$ cat config.mk
export PLATFORM = ihp-sg13g2
export DESIGN_NAME = culsans_txn_limiter
export DESIGN_NICKNAME = d
export VERILOG_FILES = /design/src/rtl/culsans_pkg.sv /design/src/rtl/culsans_txn_counter.sv /design/src/rtl/culsans_txn_limiter.sv
export SDC_FILE = /design/constraint.sdc
export NUM_CORES = 1
export LEC_CHECK = 0
export BUFFER_PORTS_ARGS = -buffer_cell sg13g2_buf_2
export CAP_MARGIN = 25
export CORE_AREA = 20 20 242 245
export CTS_BUF_LIST = sg13g2_buf_16
export CTS_CLUSTER_DIAMETER = 100
export CTS_CLUSTER_SIZE = 5
export DETAILED_ROUTE_END_ITERATION = 16
export DIE_AREA = 0 0 262 265
export MAX_ROUTING_LAYER = Metal4
export SETUP_SLACK_MARGIN = 0.1
export SLEW_MARGIN = 10
export SYNTH_ARGS = -nofsm -noshare
export SYNTH_HDL_FRONTEND = slang
export SYNTH_SLANG_ARGS = --single-unit
$ cat constraint.sdc
create_clock -name clk_i -period 2.4 [get_ports clk_i]
set_input_delay 0.24 -clock clk_i [delete_from_list [all_inputs] [get_ports clk_i]]
set_output_delay 0.24 -clock clk_i [all_outputs]
set_load 0.01 [all_outputs]
$ cat src/rtl/culsans_pkg.sv
// Shared types for the culsans transaction limiter: ACE channel structs,
// shared-region rule descriptor and the shared-region address match helper.
package culsans_pkg;

  localparam int unsigned IdWidth        = 4;
  localparam int unsigned AddrWidth      = 64;
  localparam int unsigned DataWidth      = 64;
  localparam int unsigned MaxSharedRules = 4;

  typedef logic [IdWidth-1:0]   id_t;
  typedef logic [AddrWidth-1:0] addr_t;
  typedef logic [DataWidth-1:0] data_t;

  localparam addr_t DRAMBase = 64'h0000_0000_8000_0000;

  typedef struct packed {
    id_t        id;
    addr_t      addr;
    logic [7:0] len;
    logic [2:0] size;
    logic [1:0] burst;
    logic [2:0] snoop;
    logic [1:0] domain;
    logic [1:0] bar;
  } aw_chan_t;

  typedef struct packed {
    data_t                  data;
    logic [DataWidth/8-1:0] strb;
    logic                   last;
  } w_chan_t;

  typedef struct packed {
    id_t        id;
    logic [1:0] resp;
  } b_chan_t;

  typedef struct packed {
    id_t        id;
    addr_t      addr;
    logic [7:0] len;
    logic [2:0] size;
    logic [1:0] burst;
    logic [3:0] snoop;
    logic [1:0] domain;
    logic [1:0] bar;
  } ar_chan_t;

  typedef struct packed {
    id_t        id;
    data_t      data;
    logic [3:0] resp;
    logic       last;
  } r_chan_t;

  typedef struct packed {
    aw_chan_t aw;
    logic     aw_valid;
    w_chan_t  w;
    logic     w_valid;
    logic     b_ready;
    ar_chan_t ar;
    logic     ar_valid;
    logic     r_ready;
    logic     wack;
    logic     rack;
  } req_t;

  typedef struct packed {
    logic    aw_ready;
    logic    ar_ready;
    logic    w_ready;
    logic    b_valid;
    b_chan_t b;
    logic    r_valid;
    r_chan_t r;
  } resp_t;

  typedef struct packed {
    logic  valid;
    addr_t base;
    addr_t len;
  } rule_t;

  typedef rule_t [MaxSharedRules-1:0] rule_arr_t;

  typedef enum logic {ST_IDLE, ST_COMMIT} commit_state_e;

  // Subtracting first keeps base+len from overflowing at the top of the map.
  function automatic logic is_shared(input addr_t addr, input rule_arr_t rules);
    logic hit;
    hit = 1'b0;
    for (int i = 0; i < int'(MaxSharedRules); i++) begin
      if (rules[i].valid && (addr >= rules[i].base) && ((addr - rules[i].base) < rules[i].len))
        hit = 1'b1;
    end
    return hit;
  endfunction

endpackage

$ cat src/rtl/culsans_txn_counter.sv
// Outstanding-transaction up/down counter with limit (full) flag and an
// underflow pulse for a decrement that arrives while the count is zero.
module culsans_txn_counter #(
  parameter int unsigned Max  = 8,
  parameter int unsigned CntW = $clog2(Max + 1)
) (
  input  logic            clk_i,
  input  logic            rst_i,
  input  logic            inc,
  input  logic            dec,
  output logic [CntW-1:0] count,
  output logic            full,
  output logic            underflow
);

  logic [CntW-1:0] count_q;

  // NOTE: state registers use non-blocking assignments so every flop samples
  // pre-edge values regardless of process ordering.
  always_ff @(posedge clk_i) begin
    if (rst_i) begin
      count_q <= '0;
    end else if (inc && !dec && !full) begin
      count_q <= count_q + CntW'(1);
    end else if (dec && !inc && (count_q != '0)) begin
      count_q <= count_q - CntW'(1);
    end
  end

  assign count     = count_q;
  assign full      = (count_q == CntW'(Max));
  assign underflow = dec && !inc && (count_q == '0);

endmodule

$ cat src/rtl/culsans_txn_limiter.sv
// Per-core ACE port guard: limits outstanding AR/AW bursts and holds shared
// reads behind in-flight shared writes. Optional macro: CULSANS_TXN_PERF_EN.
module culsans_txn_limiter
  import culsans_pkg::*;
#(
  parameter int unsigned                    MaxRdTxns     = 8,
  parameter int unsigned                    MaxWrTxns     = 8,
  parameter int unsigned                    NrSharedRules = 1,
  parameter addr_t [NrSharedRules-1:0]      SharedBase    = {DRAMBase + 64'h4_0000},
  parameter addr_t [NrSharedRules-1:0]      SharedLength  = {64'h4_0000},
  parameter type                            req_t         = culsans_pkg::req_t,
  parameter type                            resp_t        = culsans_pkg::resp_t
) (
  input  logic                               clk_i,
  input  logic                               rst_i,
  input  req_t                               slv_req_i,
  output resp_t                              slv_resp_o,
  output req_t                               mst_req_o,
  input  resp_t                              mst_resp_i,
  output logic [$clog2(MaxRdTxns+1)-1:0]     rd_outstanding_o,
  output logic [$clog2(MaxWrTxns+1)-1:0]     wr_outstanding_o,
  output logic                               busy_o,
  output logic                               err_o,
  output logic [31:0]                        ar_stall_cycles_o,
  output logic [31:0]                        aw_stall_cycles_o
);

  localparam int unsigned RdW    = $clog2(MaxRdTxns + 1);
  localparam int unsigned WrW    = $clog2(MaxWrTxns + 1);
  localparam int unsigned NrUsed = (NrSharedRules < MaxSharedRules) ? NrSharedRules : MaxSharedRules;

  rule_arr_t     rules;
  logic          ar_shared, aw_shared;
  logic          ar_block, aw_block;
  logic          ar_commit, aw_commit;
  logic          ar_hs, aw_hs, r_last_hs, b_hs;
  logic          sh_dec;
  logic [RdW-1:0] rd_cnt;
  logic [WrW-1:0] wr_cnt, sh_cnt;
  logic          rd_full, wr_full, sh_full;
  logic          rd_uf, wr_uf, sh_uf;
  logic          err_q;
  logic [2**IdWidth-1:0] sh_tbl_q;
  commit_state_e ar_state_q, ar_state_d, aw_state_q, aw_state_d;

  always_comb begin
    rules = '0;
    for (int i = 0; i < int'(NrUsed); i++) begin
      rules[i].valid = 1'b1;
      rules[i].base  = SharedBase[i];
      rules[i].len   = SharedLength[i];
    end
  end

  assign ar_shared = is_shared(slv_req_i.ar.addr, rules);
  assign aw_shared = is_shared(slv_req_i.aw.addr, rules);

  // sh_cnt never exceeds wr_cnt, so its full flag only ever coincides with wr_full.
  assign ar_block = rd_full || (ar_shared && (sh_cnt != '0));
  assign aw_block = wr_full || sh_full;

  always_comb begin
    mst_req_o           = slv_req_i;
    mst_req_o.ar_valid  = slv_req_i.ar_valid && (!ar_block || ar_commit);
    mst_req_o.aw_valid  = slv_req_i.aw_valid && (!aw_block || aw_commit);
    slv_resp_o          = mst_resp_i;
    slv_resp_o.ar_ready = mst_resp_i.ar_ready && (!ar_block || ar_commit);
    slv_resp_o.aw_ready = mst_resp_i.aw_ready && (!aw_block || aw_commit);
  end

  assign ar_hs     = mst_req_o.ar_valid && mst_resp_i.ar_ready;
  assign aw_hs     = mst_req_o.aw_valid && mst_resp_i.aw_ready;
  assign r_last_hs = mst_resp_i.r_valid && slv_req_i.r_ready && mst_resp_i.r.last;
  assign b_hs      = mst_resp_i.b_valid && slv_req_i.b_ready;
  assign sh_dec    = b_hs && sh_tbl_q[mst_resp_i.b.id];

  culsans_txn_counter #(.Max(MaxRdTxns), .CntW(RdW)) i_rd_cnt (
    .clk_i, .rst_i, .inc(ar_hs), .dec(r_last_hs),
    .count(rd_cnt), .full(rd_full), .underflow(rd_uf)
  );

  culsans_txn_counter #(.Max(MaxWrTxns), .CntW(WrW)) i_wr_cnt (
    .clk_i, .rst_i, .inc(aw_hs), .dec(b_hs),
    .count(wr_cnt), .full(wr_full), .underflow(wr_uf)
  );

  culsans_txn_counter #(.Max(MaxWrTxns), .CntW(WrW)) i_sh_wr_cnt (
    .clk_i, .rst_i, .inc(aw_hs && aw_shared), .dec(sh_dec),
    .count(sh_cnt), .full(sh_full), .underflow(sh_uf)
  );

  // NOTE: this per-ID table is reset like any other state; a stale shared bit
  // surviving reset would later decrement sh_cnt for a non-shared write.
  always_ff @(posedge clk_i) begin
    if (rst_i) begin
      sh_tbl_q <= '0;
      err_q    <= 1'b0;
    end else begin
      if (b_hs) sh_tbl_q[mst_resp_i.b.id] <= 1'b0;
      if (aw_hs && aw_shared) sh_tbl_q[slv_req_i.aw.id] <= 1'b1;
      if (rd_uf || wr_uf || sh_uf) err_q <= 1'b1;
    end
  end

  // Commit FSMs: once valid is shown downstream it must stay up until ready.
  always_ff @(posedge clk_i) begin
    if (rst_i) begin
      ar_state_q <= ST_IDLE;
      aw_state_q <= ST_IDLE;
    end else begin
      ar_state_q <= ar_state_d;
      aw_state_q <= aw_state_d;
    end
  end

  // NOTE: every combinational output gets a default first so no path leaves it
  // unassigned, which would otherwise infer a latch.
  always_comb begin
    ar_state_d = ar_state_q;
    aw_state_d = aw_state_q;
    case (ar_state_q)
      ST_IDLE:   if (mst_req_o.ar_valid && !mst_resp_i.ar_ready) ar_state_d = ST_COMMIT;
      ST_COMMIT: if (mst_resp_i.ar_ready) ar_state_d = ST_IDLE;
      default:   ar_state_d = ST_IDLE;
    endcase
    case (aw_state_q)
      ST_IDLE:   if (mst_req_o.aw_valid && !mst_resp_i.aw_ready) aw_state_d = ST_COMMIT;
      ST_COMMIT: if (mst_resp_i.aw_ready) aw_state_d = ST_IDLE;
      default:   aw_state_d = ST_IDLE;
    endcase
  end

  always_comb begin
    ar_commit = (ar_state_q == ST_COMMIT);
    aw_commit = (aw_state_q == ST_COMMIT);
  end

  assign rd_outstanding_o = rd_cnt;
  assign wr_outstanding_o = wr_cnt;
  assign busy_o           = (rd_cnt != '0) || (wr_cnt != '0);
  assign err_o            = err_q;

`ifdef CULSANS_TXN_PERF_EN
  logic [31:0] ar_stall_q, aw_stall_q;

  always_ff @(posedge clk_i) begin
    if (rst_i) begin
      ar_stall_q <= '0;
      aw_stall_q <= '0;
    end else begin
      if (slv_req_i.ar_valid && ar_block && !ar_commit && !(&ar_stall_q))
        ar_stall_q <= ar_stall_q + 32'd1;
      if (slv_req_i.aw_valid && aw_block && !aw_commit && !(&aw_stall_q))
        aw_stall_q <= aw_stall_q + 32'd1;
    end
  end

  assign ar_stall_cycles_o = ar_stall_q;
  assign aw_stall_cycles_o = aw_stall_q;
`else
  assign ar_stall_cycles_o = '0;
  assign aw_stall_cycles_o = '0;
`endif

endmodule

======== Word level (Yosys, flattened, before mapping) ========
Index checks and enable logic that the tools add are counted.
word-level totals
  register bits after elaboration ......... 31
  latch bits .............................. 0
  memory bits (writable) .................. 0
  bits in read-only memories .............. 0
  bits of input ports ..................... 343
  memories ................................ 0
operators by class
  $add $sub $neg .......................... 8
  multipliers ............................. 0
  div/mod/pow operators ................... 0
  $lt $le $gt $ge ......................... 8
  eq/ne operators ......................... 3
  shift-type cells ........................ 0
  muxes and demuxes ....................... 23
  bitwise gates (word level) .............. 5
  reduce and logical (&&, ||, !) cells .... 62
operators by type and width
  operator                                                                        count
  64-bit by 32-bit >= comparator with 1-bit output, second input constant         2
  64-bit by 19-bit less-than comparator with 1-bit output, second input constant  2
  64-bit by 32-bit subtractor with 64-bit output, second input constant           2
  16-bit 2-to-1 mux                                                               3
  1-bit logical AND                                                               33
  4-bit 2-to-1 mux                                                                6
  16-bit AND                                                                      1
  16-bit inverter                                                                 1
  16-bit OR                                                                       1
  1-bit logical NOT                                                               13
  4-bit by 1-bit adder with 4-bit output, second input constant                   3
  4-bit == test, second input constant                                            3
  4-bit logical NOT                                                               3
  4-bit nonzero test                                                              3
  4-bit by 1-bit subtractor with 4-bit output, second input constant              3
  4-bit by 5-bit less-than comparator with 1-bit output, second input constant    2
  1-bit 2-to-1 mux                                                                9
  1-bit demux with 4-bit select                                                   2
  4-bit by 1-bit >= comparator with 1-bit output, second input constant           2
  1-bit logical OR                                                                7
  2-bit nonzero test                                                              3
  1-bit binary-select mux with 4-bit select                                       1
  1-bit case mux with 2 select lines                                              2
  1-bit inverter                                                                  2

======== Depth between registers and ports, before layout ========
Gate-level depths: netlist of run 1.
  word-level depth ........................ 15
  mapped depth ............................ 10

======== Hierarchy ========
From an unflattened synthesis of run 1, not the netlist that was laid out.
unflattened totals
  cells, all modules ...................... 694
  area total of the unflattened synthesis .. 7112.4 um2
modules (own cells, without submodules)
  module               instances  cells each  area an instance (um2)  sequential area each (um2)
  culsans_txn_limiter  1          583         5533.9                  930.8
  culsans_txn_counter  3          37          526.2                   196.0

======== Least setup slack after synthesis of run 1 ========
No wires, ideal clock.
  path type ............................... input port to flip-flop
  from .................................... in slv_req_i[227] (netlist name)
  to ...................................... reg i_sh_wr_cnt.count_q[3], in the netlist i_sh_wr_cnt.count[3]
  library setup time ...................... 122 ps
  arrival time ............................ 1469 ps
  required time ........................... 2278 ps
  slack ................................... 809 ps
  stages .................................. 7
  cells stage by stage .................... or4_1 -> nor4_2 -> nand4_1 -> nor3_2 -> and3_2 -> and4_1 -> mux2_1
between the ends
  word-level cells in the longest chain between the ends .. 9
  elaborated cells between the ends (all ways) .. 13
ends and longest elaborated chain
  element                                                  line                       source
  from (decl)                                              culsans_txn_limiter.sv:16  input req_t slv_req_i,
  64-bit by 32-bit subtractor with 64-bit output           culsans_pkg.sv:94          if (rules[i].valid && (addr >= rules[i].base) && ((addr - rules[i].base) < rules[i].len))
  64-bit by 19-bit less-than comparator with 1-bit output  culsans_pkg.sv:94
  1-bit logical AND *                                      culsans_pkg.sv:94
  1-bit 2-to-1 mux *                                       culsans_pkg.sv:94
  1-bit logical AND *                                      culsans_txn_limiter.sv:88  .clk_i, .rst_i, .inc(aw_hs && aw_shared), .dec(sh_dec),
  1-bit logical NOT                                        culsans_txn_counter.sv:25  end else if (dec && !inc && (count_q != '0)) begin
  1-bit logical AND (2 in a row)                           culsans_txn_counter.sv:25
  2-bit nonzero test (no line)                             n/a
  to (signal assigned)                                     culsans_txn_counter.sv:24  count_q <= count_q + CntW'(1);
  to (signal assigned)                                     culsans_txn_counter.sv:26  count_q <= count_q - CntW'(1);
  to (decl)                                                culsans_txn_counter.sv:16  logic [CntW-1:0] count_q;
Mark *: on every way between the ends. The rest lies on a longest branch, timed or not.
A chain may end at the register's enable or synchronous reset.

==> impl_results.md, run 1 <==
* Routed vias/inst at 5.87
* Design Area, Final at 7630 sq um
* Layout area overhead at 4.01%
* Per-cell routed wire length at 48.2 um
* Gr ovfl total at 0
* Distinct cell type count after synthesis at 34
* Endpoints failing hold at 0
* Most common cell after layout, fill and taps aside: buf_2
* Post-Syn Area at 7340 sq um
* CTS clk-pin slew, worst paths at 0.02 ns
* Slew Limit Fails at 0
* Final cycle utilization of the critical path at 0.883
* Post-layout minimum cycle time at 2.12 ns
* Area leader, netlist: buf_1
* Switching component of the power at 396 uW
* Ant diodes at 0
* Max-Cap Viols at 0
* CP arrival at 1.88 ns
* # nets final at 1000
* Slew headroom at 0.780
* Detailed router's first-iteration violation count at 201
* Placed cell area at 7220 sq um
* CP Capture Type: output port
* Hold path cells at 2
* DR DRC count at 0
* Required time at the worst-slack endpoint at 2.16 ns
* HP Class: in -> reg
* Worst Clk Skew at 0.00331 ns
* Metal3 wire len at 17.3 mm
* Setup violators final at 0
* Sequential area share after synthesis at 0.207
* Worst slew pin tran at 0.550 ns
* # IOs at 758
* Clk pwr share at 0.417
* Via Count at 3852
* Setup TNS Final at 0 ns
* Synth Flop Type: dfrbpq_1
* Hold_sp: mst_resp_i[83]
* Gr usage total at 0.0788
* Avg Synthesized Cell Area at 10.2 sq um
* Pin count of the biggest net entering global routing at 9
* Final WL at 31.6 mm
* Reg2reg path depth at 8
* CTS tree: built
* Chip height at 265 um
* DR WL Metal4 at 1.49 mm
* Leak pwr at 2.58 uW
* Ranking of synthesized cells by area: buf_1, dfrbpq_1, a21oi_1
* RSZ-0062 raised after global routing: no
* Sequential share of power at 0.401
* First-pass GRT wire length at 41.2 mm
* Final Wtd Congestion at 0.778
* H-tree levels at 3
* Die X at 262 um
* CP Max Fanout at 5
* Logic pwr share at 0.183
* Sw frac at 0.222
* Post-synth top area share at 0.404
* Most frequent cells in the layout: buf_2, tielo, dfrbpq_1, tiehi
* Fillers at 3618
* Synth warn at 1
* Synth Instances at 719
* Reg2Reg Launch Point: i_sh_wr_cnt.count[1]$_SDFFE_PP0P_
* Internal power at 1390 uW
* CTS sink count at 31
* Status: completed
* Post-CTS sizing at 0
* Flop-to-flop setup slack at 0.70 ns
* Hold Path End: aw_commit$_SDFF_PP0_
* DRT Metal2 WL at 12.9 mm
* Root Buffer: buf_16
* Max-fanout violation count at 0
* Hold buffer count at cts at 0
* Antenna Violating Nets Remaining at 0
* CTS buffer count at 9
* Site row count at 58
* Worst-Skew Late Latency at 0.16 ns
* Core box area at 48600 sq um
* CP startpoint kind: input port
* Die Footprint at 69400 sq um
* Well Taps at 0
* Vias in the first global route at 4211
* Antenna violations before repair at 0
* Post CTS Setup Buffer Count at 0
* Crit Path Class: in -> out
* Port Buffers at 229
* Starting Density at 0.151
* Share of layout cells above drive strength 1 at 0.386
* R2r endpoint: i_sh_wr_cnt.count[2]$_SDFFE_PP0P_
* CTS Buffer Depth at 2
* Power density over cell area at 234 nW/um^2
* Seq cells post-synth at 31
* Max VDD drop at 2.33 mV
* DP HPWL at 28.7 mm
* Achievable clock frequency at 472 MHz
* DR pass1 iterations at 4
## stage by stage
| step | hold slack [ns] | setup slack [ns] | util | power, uW | cells |
|---|---|---|---|---|---|
| after global routing | 0.213 | 0.134 | 0.157 | 1860 | 656 |
| after global placement | 0.296 | 0.123 | 0.148 | 1050 | 646 |
| after detailed placement | 0.297 | 0.171 | 0.148 | 1050 | 646 |
| after floorplan | 0.280 | 0.809 | - | 1030 | 812 |
| after CTS | 0.211 | 0.293 | 0.157 | 1810 | 656 |
| final | 0.219 | 0.281 | 0.157 | 1790 | 656 |
## registers in the layout (all words and copies together), names as in the netlist
register,count
ar_commit,1
aw_commit,1
err_o,1
i_rd_cnt.count,4
i_sh_wr_cnt.count,4
i_wr_cnt.count,4
sh_tbl_q,16
## critical path, cell delays in order
cell and delay, ns:
buf_2 0.08, nor2b_1 0.23, nand4_1 0.53, nor4_1 0.26, a21o_1 0.17, a21o_1 0.14, inv_1 0.11, buf_2 0.11
## layer usage
metal   share of wire  up-vias  track usage
Metal5              0        -            -
Metal4          0.047        0       0.0122
Metal2           0.41     1885        0.104
Metal1              -     1781            -
Metal3           0.55      186        0.111
## cell type report
cell class	instances	area, sq um	area share
Inverter	16	87.1	0.0114
Sequential cell	31	1520	0.199
Clock inverter	1	5.44	0.000713
Multi-Input combinational cell	259	2730	0.357
Tie cell	95	689	0.0904
Clock buffer	9	408	0.0535
Timing Repair Buffer	245	2190	0.288
## worst max path at each step
stage                                        endpoint      startpoint  slack, ns
floorplan           i_sh_wr_cnt.count[3]$_SDFFE_PP0P_  slv_req_i[227]       0.81
global placement                   err_o$_SDFFE_PP0P_   slv_req_i[43]       0.12
detailed placement                 err_o$_SDFFE_PP0P_   slv_req_i[43]       0.17
CTS                                      mst_req_o[3]   slv_req_i[43]       0.29
global route                             mst_req_o[3]   slv_req_i[43]       0.13
finish                                   mst_req_o[3]   slv_req_i[43]       0.28
## kinds of logic after synthesis
family          synth area share
simple gates               0.237
buf+inv                    0.419
other cells              0.00198
flops                      0.207
xor+xnor                 0.00396
compound gates            0.0932
mux                       0.0376
## cells in the mapped netlist (all sizes together) (7+ instances only)
cell	number
a21o	7
a21oi	28
and2	7
buf	411
dfrbpq	31
inv	16
mux2	11
nand2	28
nand3	17
nand4	13
nor2	24
nor2b	19
nor3	21
nor4	27
o21ai	23
## power groups by stage
| stage | Combinational, uW | Clock (uW) | Sequential (uW) |
|---|---|---|---|
| 2_1_floorplan | 302 | 0 | 723 |
| 3_3_place_gp | 324 | 0 | 721 |
| 3_5_place_dp | 326 | 0 | 721 |
| 4_1_cts | 327 | 762 | 716 |
| 5_1_grt | 362 | 781 | 717 |
| 6_report | 327 | 745 | 716 |
No activity file was read; power rests on OpenSTA's default activity.
==> run 2: changes to the inputs <==
--- a/config.mk
+++ b/config.mk
@@ -14,6 +14,7 @@
 export DETAILED_ROUTE_END_ITERATION = 16
 export DIE_AREA = 0 0 262 265
 export MAX_ROUTING_LAYER = Metal4
+export PLACE_DENSITY_LB_ADDON = 0.3
 export SETUP_SLACK_MARGIN = 0.1
 export SLEW_MARGIN = 10
 export SYNTH_ARGS = -nofsm -noshare
==> impl_results.md, run 2 (synthesized netlist as in run 1, its figures left out) <==
* Status: completed
* Layout area overhead at 4.06% (about the same)
* Multi-input logic area at 2730 sq um (unchanged)
* Slew Limit Fails at 0 (unchanged)
* Starting Density at 0.151 (unchanged)
* Worst Clk Skew at 0.00441 ns (+0.00110 ns)
* Via Count at 3743 (-2.8%)
* Required time at the worst-slack endpoint at 2.43 ns (+0.27 ns)
* Fillers at 3600 (-0.50%)
* Per-cell routed wire length at 44.8 um (-7.1%)
* DR DRC count at 0 (unchanged)
* Antenna violations before repair at 2 (+2)
* Achievable clock frequency at 531 MHz (+13%)
* Antenna Violating Nets Remaining at 0 (unchanged)
* HP Class: in -> reg
* Critical Path End: i_sh_wr_cnt.count[2]$_SDFFE_PP0P_
* GR peak layer: Metal3
* CTS buffer count at 9 (unchanged)
* Most common cell after layout, fill and taps aside: buf_2
* Final cycle utilization of the critical path at 0.784 (-0.0986)
* FF+latch area at 1520 sq um (unchanged)
* # IOs at 758 (unchanged)
* CTS sink count at 31 (unchanged)
* Root Buffer: buf_16
* Crit Path Class: reg -> reg
* First-pass GRT wire length at 38.6 mm (-6.3%)
* Hold path cells at 2 (unchanged)
* Share of layout cells above drive strength 1 at 0.386 (+0.000589)
* Well Taps at 0 (unchanged)
* DR pass1 iterations at 4 (unchanged)
* Worst slew pin tran at 0.433 ns (-0.118 ns)
* Global Route Metal3 Usage at 0.106 (-0.00508)
* Post-layout minimum cycle time at 1.88 ns (-0.237 ns)
* Post-CTS sizing at 0 (unchanged)
* CTS Buffer Depth at 2 (unchanged)
* Die Footprint at 69400 sq um (unchanged)
* Min Hold Slack at 0.217 ns (-0.00203 ns)
* Most frequent cells in the layout: buf_2, tielo, dfrbpq_1, tiehi
* Reg2Reg Launch Point: i_sh_wr_cnt.count[1]$_SDFFE_PP0P_
* CTS clk-pin slew, worst paths at 0.02 ns (about the same)
* Reg2reg path depth at 8 (unchanged)
* CP arrival at 1.91 ns (+0.03 ns)
* Worst-Skew Late Latency at 0.16 ns (about the same)
* Chip height at 265 um (unchanged)
* Metal4 usage at 0.00939 (-0.00284)
* CP startpoint kind: flop
* Max-fanout violation count at 0 (unchanged)
* DP HPWL at 26.5 mm (-7.6%)
* Hold buffer count at cts at 0 (unchanged)
* Metal2 GRT Util at 0.0975 (-0.00662)
* Worst setup path start: i_sh_wr_cnt.count[1]$_SDFFE_PP0P_
* Endpoints failing hold at 0 (unchanged)
* Gr ovfl total at 0 (unchanged)
* RSZ-0062 raised after global routing: no
* Biggest register: sh_tbl_q
* Vias in the first global route at 4241 (+0.71%)
* Slew headroom at 0.827 (+0.0469)
* Flop-to-flop setup slack at 0.52 ns (-0.18 ns)
* R2r endpoint: i_sh_wr_cnt.count[2]$_SDFFE_PP0P_
* CP Max Fanout at 8 (+3)
* Pin count of the biggest net entering global routing at 9 (unchanged)
* # nets final at 999 (-0.10%)
* Site row count at 58 (unchanged)
* Gr usage total at 0.0739 (-0.00487)
* Leak pwr at 2.59 uW (about the same)
* Post-Layout Cell Count at 657 (+0.15%)
* Max-Cap Viols at 0 (unchanged)
* Core box area at 48600 sq um (unchanged)
* CTS tree: built
* DP Cell Count at 645 (-0.15%)
* Final Wtd Congestion at 0.783 (+0.68%)
* CP Capture Type: flop
* Max VDD drop at 2.86 mV (+23%)
* Power density over cell area at 233 nW/um^2 (-0.37%)
* Setup TNS Final at 0 ns (unchanged)
* Setup violators final at 0 (unchanged)
* H-tree levels at 3 (unchanged)
* Die X at 262 um (unchanged)
* Routed vias/inst at 5.70 (-3.0%)
* Detailed router's first-iteration violation count at 120 (-40%)
* Max reg flops at 16 (unchanged)
* Final WL at 29.5 mm (-6.9%)
* Port Buffers at 229 (unchanged)
* Post CTS Setup Buffer Count at 0 (unchanged)
run 2: power by group:
part | internal [uW] | switching (uW)
Clock | 544 | 202
Combinational | 132 | 183
Sequential | 712 | 5.35
Total | 1390 | 391
run 2: area by class of cell:
| type | instances | share of cell area |
|---|---|---|
| clock inverter | 1 | 0.000713 |
| sequential | 31 | 0.199 |
| antenna | 2 | 0.00143 |
| timing repair buffer | 244 | 0.286 |
| inverter | 16 | 0.0114 |
| multi-input combinational | 259 | 0.357 |
| clock buffer | 9 | 0.0535 |
| tie | 95 | 0.0903 |
run 2: layer usage:
metal / vias to the layer above / routed length [um] / share of wire
Metal1: 1787 / - / -
Metal2: 1820 / 12200 / 0.41
Metal3: 136 / 16200 / 0.55
Metal4: 0 / 1060 / 0.036
Metal5: - / 0 / 0
run 2: through the flow:
| step | total power (uW) | util | setup slack, ns | area (sq um) |
|---|---|---|---|---|
| floorplan | 1030 | - | 0.809 | 8010 |
| global placement | 1040 | 0.148 | 0.467 | 7210 |
| detailed placement | 1040 | 0.148 | 0.440 | 7210 |
| CTS | 1810 | 0.157 | 0.493 | 7620 |
| global route | 1860 | 0.157 | 0.314 | 7630 |
| finish | 1780 | 0.157 | 0.517 | 7630 |
run 2: worst max-delay path, cell delays in order, from the launching register on:
cell      delay, ns
dfrbpq_1       0.24
nor3_2         0.20
a22oi_1        0.15
o21ai_1        0.38
nor4_2         0.16
a221oi_1       0.29
a21oi_2        0.09
or3_1          0.16
o21ai_1        0.08
run 2: how the worst min path moves through the flow:
stage,start,end
floorplan,sh_tbl_q[5]$_SDFF_PP0_,sh_tbl_q[5]$_SDFF_PP0_
global placement,sh_tbl_q[9]$_SDFF_PP0_,sh_tbl_q[9]$_SDFF_PP0_
detailed placement,sh_tbl_q[2]$_SDFF_PP0_,sh_tbl_q[2]$_SDFF_PP0_
CTS,mst_resp_i[83],aw_commit$_SDFF_PP0_
global route,mst_resp_i[83],aw_commit$_SDFF_PP0_
finish,mst_resp_i[83],aw_commit$_SDFF_PP0_
==> run 3: changes to the inputs <==
==> constraint.sdc (replaced) <==
create_clock -name clk_i -period 1.7 [get_ports clk_i]
set_input_delay 0.17 -clock clk_i [delete_from_list [all_inputs] [get_ports clk_i]]
set_output_delay 0.17 -clock clk_i [all_outputs]
set_load 0.01 [all_outputs]
==> impl_results.md, run 3 (synthesized netlist as in run 1, its figures left out) <==
* Layout area overhead at 12.1%
* Site row count at 58 (unchanged)
* Hold Path End: aw_commit$_SDFF_PP0_
* Power density over cell area at 310 nW/um^2 (+33%)
* Die X at 262 um (unchanged)
* Root Buffer: buf_16
* Via Count at 3817 (+2.0%)
* Share of layout cells above drive strength 1 at 0.398 (+0.0115)
* Achievable clock frequency at 642 MHz
* Antenna violations before repair at 1 (-1)
* DP Cell Count at 677 (+5.0%)
* Design Area, Final at 8220 sq um (+7.7%)
* Most common cell after layout, fill and taps aside: buf_2
* RSZ-0062 raised after global routing: yes
* Metal3 wire len at 16.0 mm (-1.6%)
* Hold path cells at 2 (unchanged)
* Vias in the first global route at 4362 (+2.9%)
* Worst Clk Skew at 0.00268 ns (-0.00174 ns)
* Status: completed
* Max reg flops at 16 (unchanged)
* DR pass1 iterations at 4 (unchanged)
* Biggest register: sh_tbl_q
* CP Max Fanout at 4 (-4)
* Core box area at 48600 sq um (unchanged)
* Internal power at 1990 uW (+43%)
* Crit-path cells: buf_16, or4_1, nor4_2, nand4_1, buf_2, nor4_2, nand2_2, buf_8, nor3_2, buf_1, nand2_2, a21oi_2
* Hold buffer count at cts at 0 (unchanged)
* Worst setup path start: slv_req_i[227]
* Reg2reg path depth at 10 (+2)
* First-pass GRT wire length at 38.8 mm (+0.67%)
* Crit path max-delay family: simple AND/OR/NAND/NOR gates
* Well Taps at 0 (unchanged)
* Chip height at 265 um (unchanged)
* Max-Cap Viols at 0 (unchanged)
* Max VDD drop at 6.13 mV (+110%)
* Leak pwr at 2.55 uW (-1.3%)
* CP Capture Type: flop
* CTS tree: built
* R2r endpoint: i_sh_wr_cnt.count[2]$_SDFFE_PP0P_
* Gr ovfl total at 0 (unchanged)
* DRT Metal2 WL at 12.6 mm (+3.9%)
* Crit-path slowest cell: nor4_2
* CTS clk-pin slew, worst paths at 0.02 ns (about the same)
* Worst slew pin tran at 0.279 ns (-0.154 ns)
* Worst-Skew Late Latency at 0.16 ns (about the same)
* Crit Path Class: in -> reg
* Endpoints failing hold at 0 (unchanged)
* DR WL Metal4 at 995 um (-5.7%)
* Slew Limit Fails at 0 (unchanged)
* Worst Path Buf+Inv at 4 (+4)
* Placed cell area at 7480 sq um (+3.8%)
* CP arrival at 1.59 ns (-0.32 ns)
* Switching component of the power at 554 uW (+42%)
* CTS buffer count at 9 (unchanged)
* Final Wtd Congestion at 0.783 (unchanged)
* CP startpoint kind: input port
* CTS Buffer Depth at 2 (unchanged)
* Per-cell routed wire length at 42.3 um (-5.6%)
* H-tree levels at 3 (unchanged)
* Max stage delay on crit path at 0.22 ns (-0.16 ns)
* Antenna Violating Nets Remaining at 0 (unchanged)
* Final cycle utilization of the critical path at 0.917
* Routed vias/inst at 5.45 (-4.3%)
* Post-Layout Cell Count at 700 (+6.5%)
* Starting Density at 0.151 (unchanged)
* Min Hold Slack at 0.149 ns (-0.0681 ns)
* Hold_sp: mst_resp_i[83]
* DR DRC count at 0 (unchanged)
* Most frequent cells in the layout: buf_2, tielo, buf_1
* Die Footprint at 69400 sq um (unchanged)
* HP Class: in -> reg
* Slew headroom at 0.889 (+0.0613)
* Pin count of the biggest net entering global routing at 9 (unchanged)
* Logic pwr share at 0.190 (+0.013)
* # IOs at 758 (unchanged)
* Post-layout minimum cycle time at 1.56 ns
* Required time at the worst-slack endpoint at 1.73 ns (-0.70 ns)
* # nets final at 1043 (+4.4%)
* Detailed router's first-iteration violation count at 149 (+24%)
* Sw frac at 0.218 (-0.00144)
* Flop-to-flop setup slack at 0.19 ns (-0.33 ns)
* Final WL at 29.6 mm (+0.53%)
* Sequential share of power at 0.397 (-0.005)
* Clk pwr share at 0.413 (-0.007)
* Reg2Reg Launch Point: i_sh_wr_cnt.count[2]$_SDFFE_PP0P_
* Port Buffers at 229 (unchanged)
* Setup violators final at 0 (unchanged)
* DP HPWL at 26.6 mm (+0.50%)
* Max-fanout violation count at 0 (unchanged)
* Gr usage total at 0.0734 (-0.000517)
* CTS sink count at 31 (unchanged)
## run 3: cell type report
class	count	area, sq um
tie cells	95	689
clock inverters	1	5.44
fillers	3618	40400
clock buffers	9	408
flip-flops and latches	31	1520
multi-input cells	259	2790
repair buffers	288	2710
inverters	16	88.9
diodes	1	5.44
## run 3: how the worst max path moves through the flow
stage	endpoint	slack [ns]	depth (start not counted)
after detailed placement	err_o$_SDFFE_PP0P_	-0.25	10
final	sh_tbl_q[5]$_SDFF_PP0_	0.14	12
after global routing	i_sh_wr_cnt.count[2]$_SDFFE_PP0P_	0.01	10
after CTS	mst_req_o[3]	0.08	9
after global placement	err_o$_SDFFE_PP0P_	-0.26	10
after floorplan	i_sh_wr_cnt.count[3]$_SDFFE_PP0P_	0.18	7
## run 3: power groups by stage
stage | sequential (uW) | combinational (uW) | clock [uW]
floorplan | 1020 | 427 | 0
global placement | 1020 | 464 | 0
detailed placement | 1020 | 462 | 0
CTS | 1010 | 464 | 1080
global route | 1010 | 533 | 1120
finish | 1010 | 483 | 1050
## run 3: metal layers
layer / share of wire / global-route usage / vias up
Metal1: - / - / 1871
Metal2: 0.43 / 0.0980 / 1813
Metal3: 0.54 / 0.104 / 133
Metal4: 0.034 / 0.00939 / 0
Metal5: 0 / - / -
## run 3: repair_timing
item,4_1_cts,5_1_grt
endpoints found under the setup margin,11,29
resized for setup,4,22
pin swaps,6,20
setup buffers,0,12
## run 3: through the flow
| stage | TNS [ns] | total power [uW] | worst slack [ns] | util |
|---|---|---|---|---|
| 2_1_floorplan | 0 | 1450 | 0.179 | - |
| 6_report | 0 | 2540 | 0.142 | 0.169 |
| 4_1_cts | 0 | 2550 | 0.0755 | 0.163 |
| 3_5_place_dp | -2.21 | 1480 | -0.252 | 0.154 |
| 5_1_grt | 0 | 2660 | 0.0110 | 0.169 |
| 3_3_place_gp | -1.95 | 1480 | -0.256 | 0.154 |
